File: config.mk
export PLATFORM = asap7
export DESIGN_NAME = bus_fairness_monitor_flat
export DESIGN_NICKNAME = d
export VERILOG_FILES = /design/src/rtl/bus_fairness_monitor_if.sv /design/src/rtl/bus_fairness_monitor.sv /design/src/flat_wrapper.sv
export SDC_FILE = /design/constraint.sdc
export NUM_CORES = 1
export LEC_CHECK = 0
export ABC_AREA = 0
export CORE_UTILIZATION = 55
export CORNER = WC
export CTS_BUF_LIST = BUFx8_ASAP7_75t_R
export DETAILED_ROUTE_END_ITERATION = 10
export DONT_BUFFER_PORTS = 1
export GPL_TIMING_DRIVEN = 1
export PLACE_DENSITY = 0.73
export SETUP_SLACK_MARGIN = 30.0
export SLEW_MARGIN = 30
export SYNTH_ARGS = -nofsm -noshare
export SYNTH_HDL_FRONTEND = slang
export SYNTH_SLANG_ARGS = --single-unit
File: constraint.sdc
# times in ps, capacitances in fF
create_clock -name clock -period 310 [get_ports clock]
set_input_delay 15.5 -clock clock [delete_from_list [all_inputs] [get_ports clock]]
set_output_delay 15.5 -clock clock [all_outputs]
set_load 5 [all_outputs]
File: src/rtl/bus_fairness_monitor_if.sv
// bus_fairness_monitor_if: per-channel cmd/rsp handshake bundle observed by the fairness monitor
interface bus_fairness_monitor_if #(
    parameter int CHANNELS = 2
);
    logic [CHANNELS-1:0] cmd_valid;
    logic [CHANNELS-1:0] cmd_ready;
    logic [CHANNELS-1:0] cmd_wr;
    logic [CHANNELS-1:0] rsp_ready;

    modport master (output cmd_valid, cmd_ready, cmd_wr, rsp_ready);
    modport slave (input cmd_valid, cmd_ready, cmd_wr, rsp_ready);
endinterface

File: src/rtl/bus_fairness_monitor.sv
// bus_fairness_monitor: per-channel command/response wait tracking with a single fairness verdict
module bus_fairness_monitor #(
    parameter int CHANNELS        = 2,
    parameter int MAX_WAIT        = 4,
    parameter int CNT_W           = 3,
    parameter int MAX_OUTSTANDING = 1,
    parameter int OUT_W           = 1
) (
    input  logic                      clock,
    input  logic                      reset,
    input  logic                      clear,
    bus_fairness_monitor_if.slave     bus,
    output logic                      fair,
    output logic [CHANNELS-1:0]       violation,
    output logic [CHANNELS-1:0]       proto_err,
    output logic [CHANNELS*OUT_W-1:0] outstanding
);
    localparam logic [CNT_W-1:0] MAX_CNT = CNT_W'(MAX_WAIT);
    localparam logic [OUT_W-1:0] MAX_OUT = OUT_W'(MAX_OUTSTANDING);

    logic [CHANNELS-1:0] atMax;

    for (genvar i = 0; i < CHANNELS; i++) begin : gChan
        logic [CNT_W-1:0] cmdWait;
        logic [CNT_W-1:0] rspWait;
        logic [OUT_W-1:0] outCnt;
        logic             violFlag;
        logic             errFlag;
        logic             rdAcc;
        logic             rsp;
        logic             overflow;
        logic             underflow;

        assign rdAcc     = bus.cmd_valid[i] & bus.cmd_ready[i] & ~bus.cmd_wr[i];
        assign rsp       = bus.rsp_ready[i];
        assign overflow  = rdAcc & ~rsp & (outCnt == MAX_OUT);
        assign underflow = rsp & ~rdAcc & (outCnt == '0);

        // In-flight reads follow the bus regardless of clear; errors and wait counters are clearable
        always_ff @(posedge clock or posedge reset) begin
            if (reset) begin
                cmdWait  <= '0;
                rspWait  <= '0;
                outCnt   <= '0;
                violFlag <= 1'b0;
                errFlag  <= 1'b0;
            end else begin
                outCnt <= (rdAcc & ~rsp & ~overflow) ? outCnt + 1'b1 :
                          (rsp & ~rdAcc & ~underflow) ? outCnt - 1'b1 : outCnt;
                if (clear) begin
                    cmdWait  <= '0;
                    rspWait  <= '0;
                    violFlag <= 1'b0;
                    errFlag  <= 1'b0;
                end else begin
                    cmdWait  <= (bus.cmd_valid[i] & ~bus.cmd_ready[i]) ?
                                ((cmdWait == MAX_CNT) ? MAX_CNT : cmdWait + 1'b1) : '0;
                    rspWait  <= ((outCnt != '0) & ~rsp) ?
                                ((rspWait == MAX_CNT) ? MAX_CNT : rspWait + 1'b1) : '0;
                    violFlag <= violFlag | atMax[i];
                    errFlag  <= errFlag | overflow | underflow;
                end
            end
        end

        assign atMax[i]                       = (cmdWait == MAX_CNT) | (rspWait == MAX_CNT);
        assign violation[i]                   = violFlag;
        assign proto_err[i]                   = errFlag;
        assign outstanding[i*OUT_W +: OUT_W]  = outCnt;
    end

    assign fair = ~|(atMax | proto_err);
endmodule

File: src/flat_wrapper.sv
// flat-port wrapper written by rule: the top's interface ports become plain ports
module bus_fairness_monitor_flat 
#(
    parameter int CHANNELS        = 2,
    parameter int MAX_WAIT        = 4,
    parameter int CNT_W           = 3,
    parameter int MAX_OUTSTANDING = 1,
    parameter int OUT_W           = 1
)
  (clock, reset, clear, fair, violation, proto_err, outstanding, bus_cmd_valid, bus_cmd_ready, bus_cmd_wr, bus_rsp_ready);
  bus_fairness_monitor_if #(.CHANNELS(CHANNELS)) bus_i ();
  input  logic clock;
  input  logic reset;
  input  logic clear;
  output logic fair;
  output logic [CHANNELS-1:0] violation;
  output logic [CHANNELS-1:0] proto_err;
  output logic [CHANNELS*OUT_W-1:0] outstanding;
  input wire logic [$bits(bus_i.cmd_valid)-1:0] bus_cmd_valid;
  input wire logic [$bits(bus_i.cmd_ready)-1:0] bus_cmd_ready;
  input wire logic [$bits(bus_i.cmd_wr)-1:0] bus_cmd_wr;
  input wire logic [$bits(bus_i.rsp_ready)-1:0] bus_rsp_ready;
  assign bus_i.cmd_valid = bus_cmd_valid;
  assign bus_i.cmd_ready = bus_cmd_ready;
  assign bus_i.cmd_wr = bus_cmd_wr;
  assign bus_i.rsp_ready = bus_rsp_ready;
  bus_fairness_monitor #(.CHANNELS(CHANNELS), .MAX_WAIT(MAX_WAIT), .CNT_W(CNT_W), .MAX_OUTSTANDING(MAX_OUTSTANDING), .OUT_W(OUT_W)) u_core (.clock(clock), .reset(reset), .clear(clear), .bus(bus_i), .fair(fair), .violation(violation), .proto_err(proto_err), .outstanding(outstanding));
endmodule
# Word-level counts from Yosys, hierarchy flattened
# Index checks and enable logic that the tools add are counted.
[op_classes] n_bitwise=43 n_reduce_logical=4 addsub=8 n_eq_ne=4 muxes=20
[op_table] cell="3-bit 2-to-1 mux" count=12
[op_table] cell="1-bit AND" count=20
[op_table] cell="1-bit inverter" count=14
[op_table] cell="3-bit by 1-bit adder with 3-bit output (second input constant)" count=4
[op_table] cell="3-bit equality test (second input constant)" count=4
[op_table] cell="1-bit 2-to-1 mux" count=8
[op_table] cell="1-bit OR" count=8
[op_table] cell="2-bit nonzero test" count=2
[op_table] cell="1-bit adder (second input constant)" count=2
[op_table] cell="2-bit OR" count=1
[op_table] cell="2-bit OR reduction" count=1
[op_table] cell="1-bit subtractor (second input constant)" count=2
[op_table] cell="1-bit logical NOT" count=1
[totals] wordCells=89 reg_bits=18 inputBits=11 out_inout_bits=7

# Depth between registers and ports, before layout
# Gate-level depths: netlist of the first run.
[depth] depth_word=9 depth_mapped=4 depth_no_buf=3

# Worst setup path before layout of the first run
# No wires, ideal clock.
[synth_timing] path_kind="reg2reg" start="register u_core.gChan[0].outCnt" end="register u_core.gChan[0].rspWait[0]" n_path_buf=1 required_ps=277.5 setup_slack_ps=41.2 path_stages_with_launch=5 period_less_slack_ps=268.8 setup_ps=32.5 arrival_time_ps=236.3 path_cell_list="DFFASRHQNx1 -> OR3x2 -> INVx2 -> OA211x2 -> BUFx6f"
[synth_via] elab_chain_len=3
[synth_rtl] item="start, declared" line_no="bus_fairness_monitor.sv:26" rtl="logic [OUT_W-1:0] outCnt;"
[synth_rtl] item="start signal, assigned" line_no="bus_fairness_monitor.sv:48" rtl="outCnt <= (rdAcc & ~rsp & ~overflow) ? outCnt + 1'b1 :"
[synth_rtl] item="1-bit AND" line_no="bus_fairness_monitor.sv:58" rtl="rspWait <= ((outCnt != '0) & ~rsp) ?"
[synth_rtl] item="3-bit 2-to-1 mux" line_no="bus_fairness_monitor.sv:58"
[synth_rtl] item="3-bit 2-to-1 mux" line_no="bus_fairness_monitor.sv:50" rtl="if (clear) begin"
[synth_rtl] item="end signal, assigned" line_no="bus_fairness_monitor.sv:58"
[synth_rtl] item="end, declared" line_no="bus_fairness_monitor.sv:25" rtl="logic [CNT_W-1:0] rspWait;"
# No other way between the ends.
# A chain may end at the register's enable or synchronous reset.

# Worst setup path in the final report of the first run
[layout_timing] start="register u_core.gChan[1].cmdWait[1]" end="output port fair"
[layout_via] elab_chain_len=5
[layout_rtl] item="start, declared" line_no="bus_fairness_monitor.sv:24" rtl="logic [CNT_W-1:0] cmdWait;"
[layout_rtl] item="start signal, assigned" line_no="bus_fairness_monitor.sv:56" rtl="cmdWait <= (bus.cmd_valid[i] & ~bus.cmd_ready[i]) ?"
[layout_rtl] item="3-bit equality test" line_no="bus_fairness_monitor.sv:66" rtl="assign atMax[i] = (cmdWait == MAX_CNT) | (rspWait == MAX_CNT);"
[layout_rtl] item="1-bit OR" line_no="bus_fairness_monitor.sv:66"
[layout_rtl] item="2-bit OR" line_no="bus_fairness_monitor.sv:72" rtl="assign fair = ~|(atMax | proto_err);"
[layout_rtl] item="2-bit OR reduction" line_no="bus_fairness_monitor.sv:72"
[layout_rtl] item="1-bit logical NOT" line_no="bus_fairness_monitor.sv:72"
[layout_rtl] item="end, declared" line_no="flat_wrapper.sv:15" rtl="output logic fair;"
# No other way between the ends.

==> impl_metrics.py, run 1 <==
metrics = {
    "grt": {
        "track_usage": 0.06659,
        "grt_pass1_vias": 980,
        "overflow": 0,
        "grt_pass1_wl_um": 421,
        "grt_max_degree": 19,
    },
    "drt": {
        "routed_wirelength_um": 240,
        "first_pass_iters": 4,
        "dr_wl_m4_um": 21,
        "drt_iter0_markers": 18,
        "via_per_inst": 5.422,
        "drc_errors": 0,
        "wl_m2_um": 85,
        "wl_per_cell_um": 1.333,
        "wl_m3_um": 127,
        "vias": 976,
        "ant_nets": 0,
    },
    "clocking": {
        "cts_tree": "done",
        "cts_buffer_depth": 2,
        "clk_pin_slew_ps": 21,
        "cts_root_buf": "BUFx8",
        "cts_sinks": 18,
        "htreeDepth": 1,
        "clkLatencyLatePin_ps": 62,
        "numCtsBuffers": 3,
    },
    "final_layout": {
        "drive_above_1_share": 0.4306,
        "fin_util": 0.7455,
        "layout_common_cells": "BUFx2, INVx1, DFFASRHQNx1, TIEHIx1, AND3x1",
        "final_nets": 156,
        "fin_cells": 180,
        "mostFrequentLayoutCell": "BUFx2",
        "n_antenna_cell": 0,
        "area_delta_synth_final_pct": 29.32,
    },
    "placement": {
        "pre_cts_ws_ps": 56.32,
        "place_inst": 152,
        "hpwlAfterDp_um": 172.3,
        "numPortBuffers": 0,
        "gp_congestion": 0.5168,
    },
    "timing": {
        "fin_tns_setup_ps": -1.643,
        "hold_violations": 0,
        "finalSetupViolations": 1,
        "rsz0062_at_grt": "true",
        "post-route-period-util": 1.005,
        "clock_skew_ps": 1.934,
        "slew_headroom": 0.6308,
        "tightest_slew_ps": 118.2,
        "holdWs_ps": 2.027,
        "fmax_ghz": 3.209,
        "fin_crit_ps": 311.6,
        "slew_violations": 0,
        "setup_slack_ps": -1.643,
    },
    "floorplan": {
        "ios": 18,
        "die_w_um": 7.057,
        "rows": 18,
        "fp.coreArea_um2": 24.41,
        "die_h_um": 7.057,
        "start_util": 0.5765,
        "die_area_um2": 49.80,
    },
    "setup_path": {
        "worstSetupStartpoint": "u_core.gChan[1].cmdWait[1]",
        "required_ps": 295,
        "path_class": "register to output pin",
        "cp.arrival_ps": 296,
        "path_cells": "INVx1 > OA33x2 > AND4x2",
        "cpPeakStageDelay_ps": 92,
        "slowest_stage": "DFFASRHQNx1",
        "r2r_slack_ps": 33,
        "crit_path_end_kind": "output pin",
        "critPathTopFamily": "flip-flops",
        "rr_startpoint": "u_core.gChan[0].cmdWait[1]",
        "cp-start-kind": "register",
        "cp_num_buf_inv": 1,
        "critical_path_peak_fanout": 2,
        "r2r_cells": 5,
        "r2r-end": "u_core.gChan[0].violFlag",
    },
    "synthesis": {
        "synth_warnings": 1,
        "syn_avg_cell_area_um2": 0.1421,
        "synth_cells": 99,
        "ys_seq_area_frac": 0.4850,
        "syn_area_um2": 14.07,
        "synthArstFlopShare": 1.000,
        "ys.flop_type": "DFFASRHQNx1",
        "synth-seq-cells": 18,
        "synth_cell_types": 24,
    },
    "status": {
        "violations": "negative setup slack",
        "outcome": "complete, but fails checks",
    },
    "worst_hold_path": {
        "hold_class": "input port to async pin",
    },
    "power_and_ir_drop": {
        "p_leak_nw": 188.7,
        "p_per_area_mw_per_mm2": 5654,
        "ir_drop_v": 0.003605,
    },
    "flow_run": {
        "max_cap_violations": 0,
    },
}
## sequential cells by signal, indices dropped and copies added, names as in the netlist
signal	flops
u_core.gChan.cmdWait	6
u_core.gChan.violFlag	2
u_core.gChan.outCnt	2
u_core.gChan.errFlag	2
u_core.gChan.rspWait	6
## routing by layer
| layer | part of all wire | global-route usage | vias up |
|---|---|---|---|
| M7 | 0 | 0 | - |
| M6 | 0 | 0 | 0 |
| M5 | 0.025 | 0.02474 | 0 |
| M4 | 0.088 | 0.02838 | 7 |
| M3 | 0.53 | 0.1480 | 42 |
| M2 | 0.35 | 0.1232 | 540 |
| M1 | - | - | 387 |
## where the power goes
group	switching, mW	internal (mW)	total (mW)
Sequential	0.00110	0.0333	0.0345
Combinational	0.00986	0.00690	0.0169
Clock	0.0173	0.0342	0.0515
## logic make-up after synthesis
kind of cell               synth area share
adders and majority gates          0.009326
DFF                                  0.4850
other                              0.003109
and+or+nand+nor                      0.1596
AOI/OAI and AO/OA                    0.1585
xor gates and xnor gates            0.04560
buffers and inverters                0.1389
## metrics by stage
| stage | instance area (um^2) | power [mW] |
|---|---|---|
| final | 18.20 | 0.1029 |
| after global routing | 18.20 | 0.1055 |
| after CTS | 17.98 | 0.1025 |
| after detailed placement | 15.73 | 0.04816 |
| after global placement | 15.72 | 0.04808 |
| after floorplan | 14.81 | 0.04784 |
## Yosys cell counts, types with 2 or more instances
cell type | n | area share
BUFx6f | 2 | 0.021
OA33x2 | 2 | 0.021
AOI21x1 | 2 | 0.017
INVx1 | 19 | 0.059
AND2x2 | 4 | 0.025
XNOR2x2 | 2 | 0.023
AND3x1 | 7 | 0.044
BUFx2 | 9 | 0.047
NOR2x1 | 3 | 0.019
OAI21x1 | 5 | 0.041
OA211x2 | 5 | 0.041
INVx2 | 3 | 0.012
DFFASRHQNx1 | 18 | 0.48
NAND2x1 | 2 | 0.012
XOR2x2 | 2 | 0.023
OR3x1 | 6 | 0.037
## how the worst max path moves through the flow
stage,endpoint,slack (ps),cells after the start
after global routing,fair,-8,3
after CTS,fair,-0.7,2
final,fair,-2,3
after global placement,u_core.gChan[0].rspWait[0],57,3
after floorplan,u_core.gChan[0].rspWait[0],41,4
after detailed placement,fair,56,2
## layout make-up
class                      instances  area, um^2
clock buffer                       4      0.6998
fill                             122       6.211
inverter                          22       1.021
multi-input combinational         47       5.263
sequential                        18       6.823
tap                               36       1.050
tie                               18      0.7873
timing repair buffer              35       2.552
## worst register-to-register path, stage delays in order (launching register included)
cell and delay, ps:
DFFASRHQNx1 86, INVx1 20, OA33x2 65, BUFx2 34, AOI21x1 16, BUFx2 29
## timing repair
action,CTS,global route
endpoints found under the hold margin,32,0
hold buffers,16,0
setup endpoints to repair,1,2
pin swaps,3,1
gates resized for setup,1,0
setup buffers,5,3
Note: power is estimated with default switching activity, not from simulation.
==> run 2, diff against run 1 <==
CORE_ASPECT_RATIO = 1.2   (was default)
SKIP_CTS_REPAIR_TIMING = 1   (was default)
==> impl_metrics.py, run 2 (synthesis gave the netlist of run 1 again) <==
metrics = {
    "status": {
        "outcome": "complete, but fails checks",
        "violations": "negative setup slack",
    },
    "drt": {
        "maxUsedRoutingLayer": "M5",
        "dr_wl_m4_um": 19,
        "via_per_inst": 5.503,
        "first_pass_iters": 4,
        "drc_errors": 0,
        "wl_per_cell_um": 1.359,
        "ant_nets": 0,
        "wl_m3_um": 127,
        "drt_iter0_markers": 12,
        "wl_m2_um": 89,
        "vias": 996,
        "routed_wirelength_um": 246,
    },
    "timing": {
        "holdWs_ps": 1.366,
        "slew_headroom": 0.6363,
        "fin_crit_ps": 316.5,
        "fmax_ghz": 3.159,
        "clock_skew_ps": 2.491,
        "fin_tns_setup_ps": -6.517,
        "setup_slack_ps": -6.517,
        "post-route-period-util": 1.021,
        "tightest_slew_ps": 116.4,
        "hold_violations": 0,
        "rsz0062_at_grt": "true",
        "finalSetupViolations": 1,
        "slew_violations": 0,
    },
    "final_layout": {
        "fin_cells": 181,
        "largestRegisters": "u_core.gChan.cmdWait: 6 flops, u_core.gChan.rspWait: 6 flops",
        "final_nets": 153,
        "mostFrequentLayoutCell": "BUFx2",
        "layout_common_cells": "BUFx2, INVx1, DFFASRHQNx1, TIEHIx1, AND3x1",
        "area_delta_synth_final_pct": 28.60,
        "n_antenna_cell": 0,
        "fin_util": 0.7300,
        "drive_above_1_share": 0.4184,
    },
    "grt": {
        "overflow": 0,
        "grt_pass1_vias": 868,
        "track_usage": 0.05958,
        "grt_pass1_wl_um": 372,
        "grt_max_degree": 19,
    },
    "floorplan": {
        "die_w_um": 6.617,
        "rows": 20,
        "start_util": 0.5677,
        "die_h_um": 7.540,
        "ios": 18,
        "fp.coreArea_um2": 24.79,
        "die_area_um2": 49.89,
    },
    "worst_hold_path": {
        "hold_class": "input port to async pin",
    },
    "setup_path": {
        "critical_path_peak_fanout": 2,
        "path_cells": "INVx1 > OA33x2 > AND4x2",
        "slowest_stage": "DFFASRHQNx1",
        "required_ps": 295,
        "cp-start-kind": "register",
        "path_class": "register to output pin",
        "cp.arrival_ps": 301,
        "cpPeakStageDelay_ps": 95,
        "crit_path_end_kind": "output pin",
    },
    "clocking": {
        "cts_tree": "done",
        "cts_sinks": 18,
        "cts_buffer_depth": 2,
        "numCtsBuffers": 3,
        "clk_pin_slew_ps": 21,
        "clkLatencyLatePin_ps": 62,
        "cts_root_buf": "BUFx8",
        "htreeDepth": 1,
    },
    "placement": {
        "place_inst": 156,
        "hpwlAfterDp_um": 179,
        "numPortBuffers": 0,
        "gp_congestion": 0.5229,
    },
    "power_and_ir_drop": {
        "p_per_area_mw_per_mm2": 5666,
        "ir_drop_v": 0.004205,
        "p_leak_nw": 184.2,
    },
    "flow_run": {
        "max_cap_violations": 0,
    },
}
run 2: cell count changes in the layout (fill, tap and decap cells not counted), sizes merged:
cell,before,now
BUF,39,36
run 2: per-stage QoR:
stage / power [mW] / setup slack (ps) / area (um^2)
final: 0.1025 / -6.517 / 18.09
after global routing: 0.1058 / -13.61 / 18.09
after CTS: 0.09881 / -14.72 / 16.55
after detailed placement: 0.04827 / 53.53 / 15.85
after global placement: 0.04810 / 55.08 / 15.83
after floorplan: 0.04784 / 41.22 / 14.81
run 2: where the power goes:
part	switching [mW]	total [mW]	internal [mW]	leakage, nW
sequential	0.00110	0.0345	0.0333	33.9
combinational	0.00986	0.0169	0.00689	137
clock	0.0170	0.0512	0.0341	13.2
total	0.0280	0.103	0.0744	184
run 2: final cells by class:
class	count	area [um^2]
flip-flops and latches	18	6.823
fillers	129	6.692
multi-input cells	47	5.263
repair buffers	32	2.333
well taps	40	1.166
inverters	22	1.021
tie cells	18	0.7873
clock buffers	4	0.6998
run 2: path summary, 6_finish.rpt:
| kind | to | from | depth (start not counted) | slack, ps |
|---|---|---|---|---|
| min in group clock | u_core.gChan[1].outCnt | bus_cmd_wr[1] | 3 | 2 |
| max in group asynchronous | u_core.gChan[1].cmdWait[0] | reset | 3 | 279 |
| max reg2reg | u_core.gChan[0].violFlag | u_core.gChan[0].cmdWait[2] | 3 | 39 |
| max | fair | u_core.gChan[0].rspWait[1] | 3 | -7 |
| min | u_core.gChan[1].violFlag | reset | 3 | 1 |
| min reg2reg | u_core.gChan[0].violFlag | u_core.gChan[0].violFlag | 1 | 87 |
run 2: worst max-delay path, delay by kind of cell, from the launching register on:
kind	cells	cell delay (ps)
buf+inv	1	26
flops	1	95
simple gates	1	73
compound gates	1	45
run 2: layer usage:
layer / track usage / vias to the layer above
M1: - / 381
M2: 0.1181 / 554
M3: 0.1174 / 48
M4: 0.02852 / 13
M5: 0.03015 / 0
M6: 0 / 0
M7: 0 / -
==> run 3, diff against run 2 <==
clock period = 340 ps   (was 310 ps; I/O delays follow)
==> impl_metrics.py, run 3 (synthesis gave the netlist of run 1 again) <==
metrics = {
    "setup_path": {
        "r2r_cells": 4,
        "cp-start-kind": "register",
        "slowest_stage": "DFFASRHQNx1",
        "cp.arrival_ps": 326,
        "cpPeakStageDelay_ps": 111,
        "required_ps": 323,
        "path_cells": "INVx1 > OA33x2 > AND4x2",
        "crit_path_end_kind": "output pin",
        "cp.depth": 3,
        "critPathTopFamily": "flip-flops",
        "cp_num_buf_inv": 1,
        "path_class": "register to output pin",
        "critical_path_peak_fanout": 4,
    },
    "final_layout": {
        "area_delta_synth_final_pct": 25.49,
        "drive_above_1_share": 0.3852,
        "mostFrequentLayoutCell": "BUFx2",
        "final_area_um2": 17.66,
        "final_nets": 148,
        "largestRegisters": "u_core.gChan.cmdWait: 6 flops, u_core.gChan.rspWait: 6 flops",
        "n_antenna_cell": 0,
        "layout_common_cells": "BUFx2, INVx1, DFFASRHQNx1, TIEHIx1, AND3x1",
        "fillers": 123,
    },
    "floorplan": {
        "start_util": 0.5677,
        "die_h_um": 7.540,
        "rows": 20,
        "ios": 18,
        "die_w_um": 6.617,
        "die_area_um2": 49.89,
        "fp.coreArea_um2": 24.79,
    },
    "clocking": {
        "clkLatencyLatePin_ps": 62,
        "htreeDepth": 1,
        "clk_pin_slew_ps": 20,
        "numCtsBuffers": 3,
        "cts_root_buf": "BUFx8",
        "cts_sinks": 18,
        "cts_tree": "done",
        "cts_buffer_depth": 2,
    },
    "drt": {
        "ant_nets": 0,
        "drc_errors": 0,
        "drt_iter0_markers": 16,
        "routed_wirelength_um": 241,
        "vias": 935,
        "via_per_inst": 5.343,
        "wl_per_cell_um": 1.377,
        "first_pass_iters": 4,
    },
    "grt": {
        "grt_pass1_vias": 865,
        "overflow": 0,
        "grt_pass1_wl_um": 357,
        "grt_max_degree": 10,
        "track_usage": 0.05689,
    },
    "placement": {
        "numPortBuffers": 0,
        "gp_congestion": 0.5128,
        "hpwlAfterDp_um": 180,
        "dpl-instance-area_um2": 15.51,
        "pre_cts_ws_ps": 59.49,
    },
    "power_and_ir_drop": {
        "p_per_area_mw_per_mm2": 4807,
        "ir_drop_v": 0.002675,
        "p_leak_nw": 173.8,
    },
    "timing": {
        "hold_violations": 3,
        "slew_violations": 0,
        "post-route-period-util": 1.008,
        "rsz0062_at_grt": "true",
        "slew_headroom": 0.6918,
        "fmax_ghz": 2.918,
        "finalSetupViolations": 1,
        "tightest_slew_ps": 98.63,
        "fin_crit_ps": 342.7,
        "fin_tns_setup_ps": -2.730,
        "holdWs_ps": -0.5024,
        "clock_skew_ps": 1.846,
        "setup_slack_ps": -2.730,
    },
    "flow_run": {
        "max_cap_violations": 0,
    },
    "worst_hold_path": {
        "worstHoldPathCells": 3,
        "hold_class": "input port to register",
    },
    "status": {
        "violations": "negative hold slack, negative setup slack",
        "outcome": "complete, but fails checks",
    },
}
==> run 3: worst reg2reg max path: stages, from the launching register on <==
cell	delay, ps
DFFASRHQNx1	106
INVx1	26
OA33x2	67
AOI21x1	21
BUFx2	30
==> run 3: through the flow <==
step / power (mW) / hold slack (ps) / cells / utilization
detailed placement: 0.04413 / 7.682 / 150 / 0.6259
global placement: 0.04331 / 7.317 / 148 / 0.6153
global route: 0.08764 / 0.1822 / 175 / 0.7124
finish: 0.08487 / -0.5024 / 175 / 0.7124
floorplan: 0.04363 / 5.940 / 116 / -
CTS: 0.08158 / -60.51 / 153 / 0.6471
==> run 3: layout make-up <==
type,instances,area [um^2],share of cell area
tie cells,18,0.7873,0.04459
repair buffers,27,2.085,0.1181
clock buffers,3,0.5249,0.02973
multi-input cells,47,5.263,0.2981
inverters,22,1.006,0.05698
flip-flops and latches,18,6.823,0.3865
well taps,40,1.166,0.06606
==> run 3: power breakdown <==
group / internal, mW / switching (mW)
Sequential: 0.0304 / 0.00118
Combinational: 0.00652 / 0.00876
Clock: 0.0235 / 0.0144
Total: 0.0604 / 0.0243
==> run 3: final timing paths <==
path / start / slack (ps) / to
setup / recovery: u_core.gChan[0].rspWait[1] / -3 / fair
hold / removal: bus_rsp_ready[0] / -0.5 / u_core.gChan[0].rspWait[1]
setup reg to reg: u_core.gChan[1].rspWait[1] / 61 / u_core.gChan[1].violFlag
hold reg to reg: u_core.gChan[0].violFlag / 91 / u_core.gChan[0].violFlag
max in group asynchronous: reset / 273 / u_core.gChan[0].rspWait[1]
min in group asynchronous: reset / 14 / u_core.gChan[1].rspWait[0]
==> run 3: per-layer routing <==
| layer | global-route usage | routed length [um] | vias up |
|---|---|---|---|
| M5 | 0.02931 | 11 | 0 |
| M6 | 0 | 0 | 0 |
| M2 | 0.1049 | 79 | 490 |
| M3 | 0.1199 | 127 | 62 |
| M1 | - | - | 370 |
| M4 | 0.02420 | 23 | 13 |
| M7 | 0 | 0 | - |
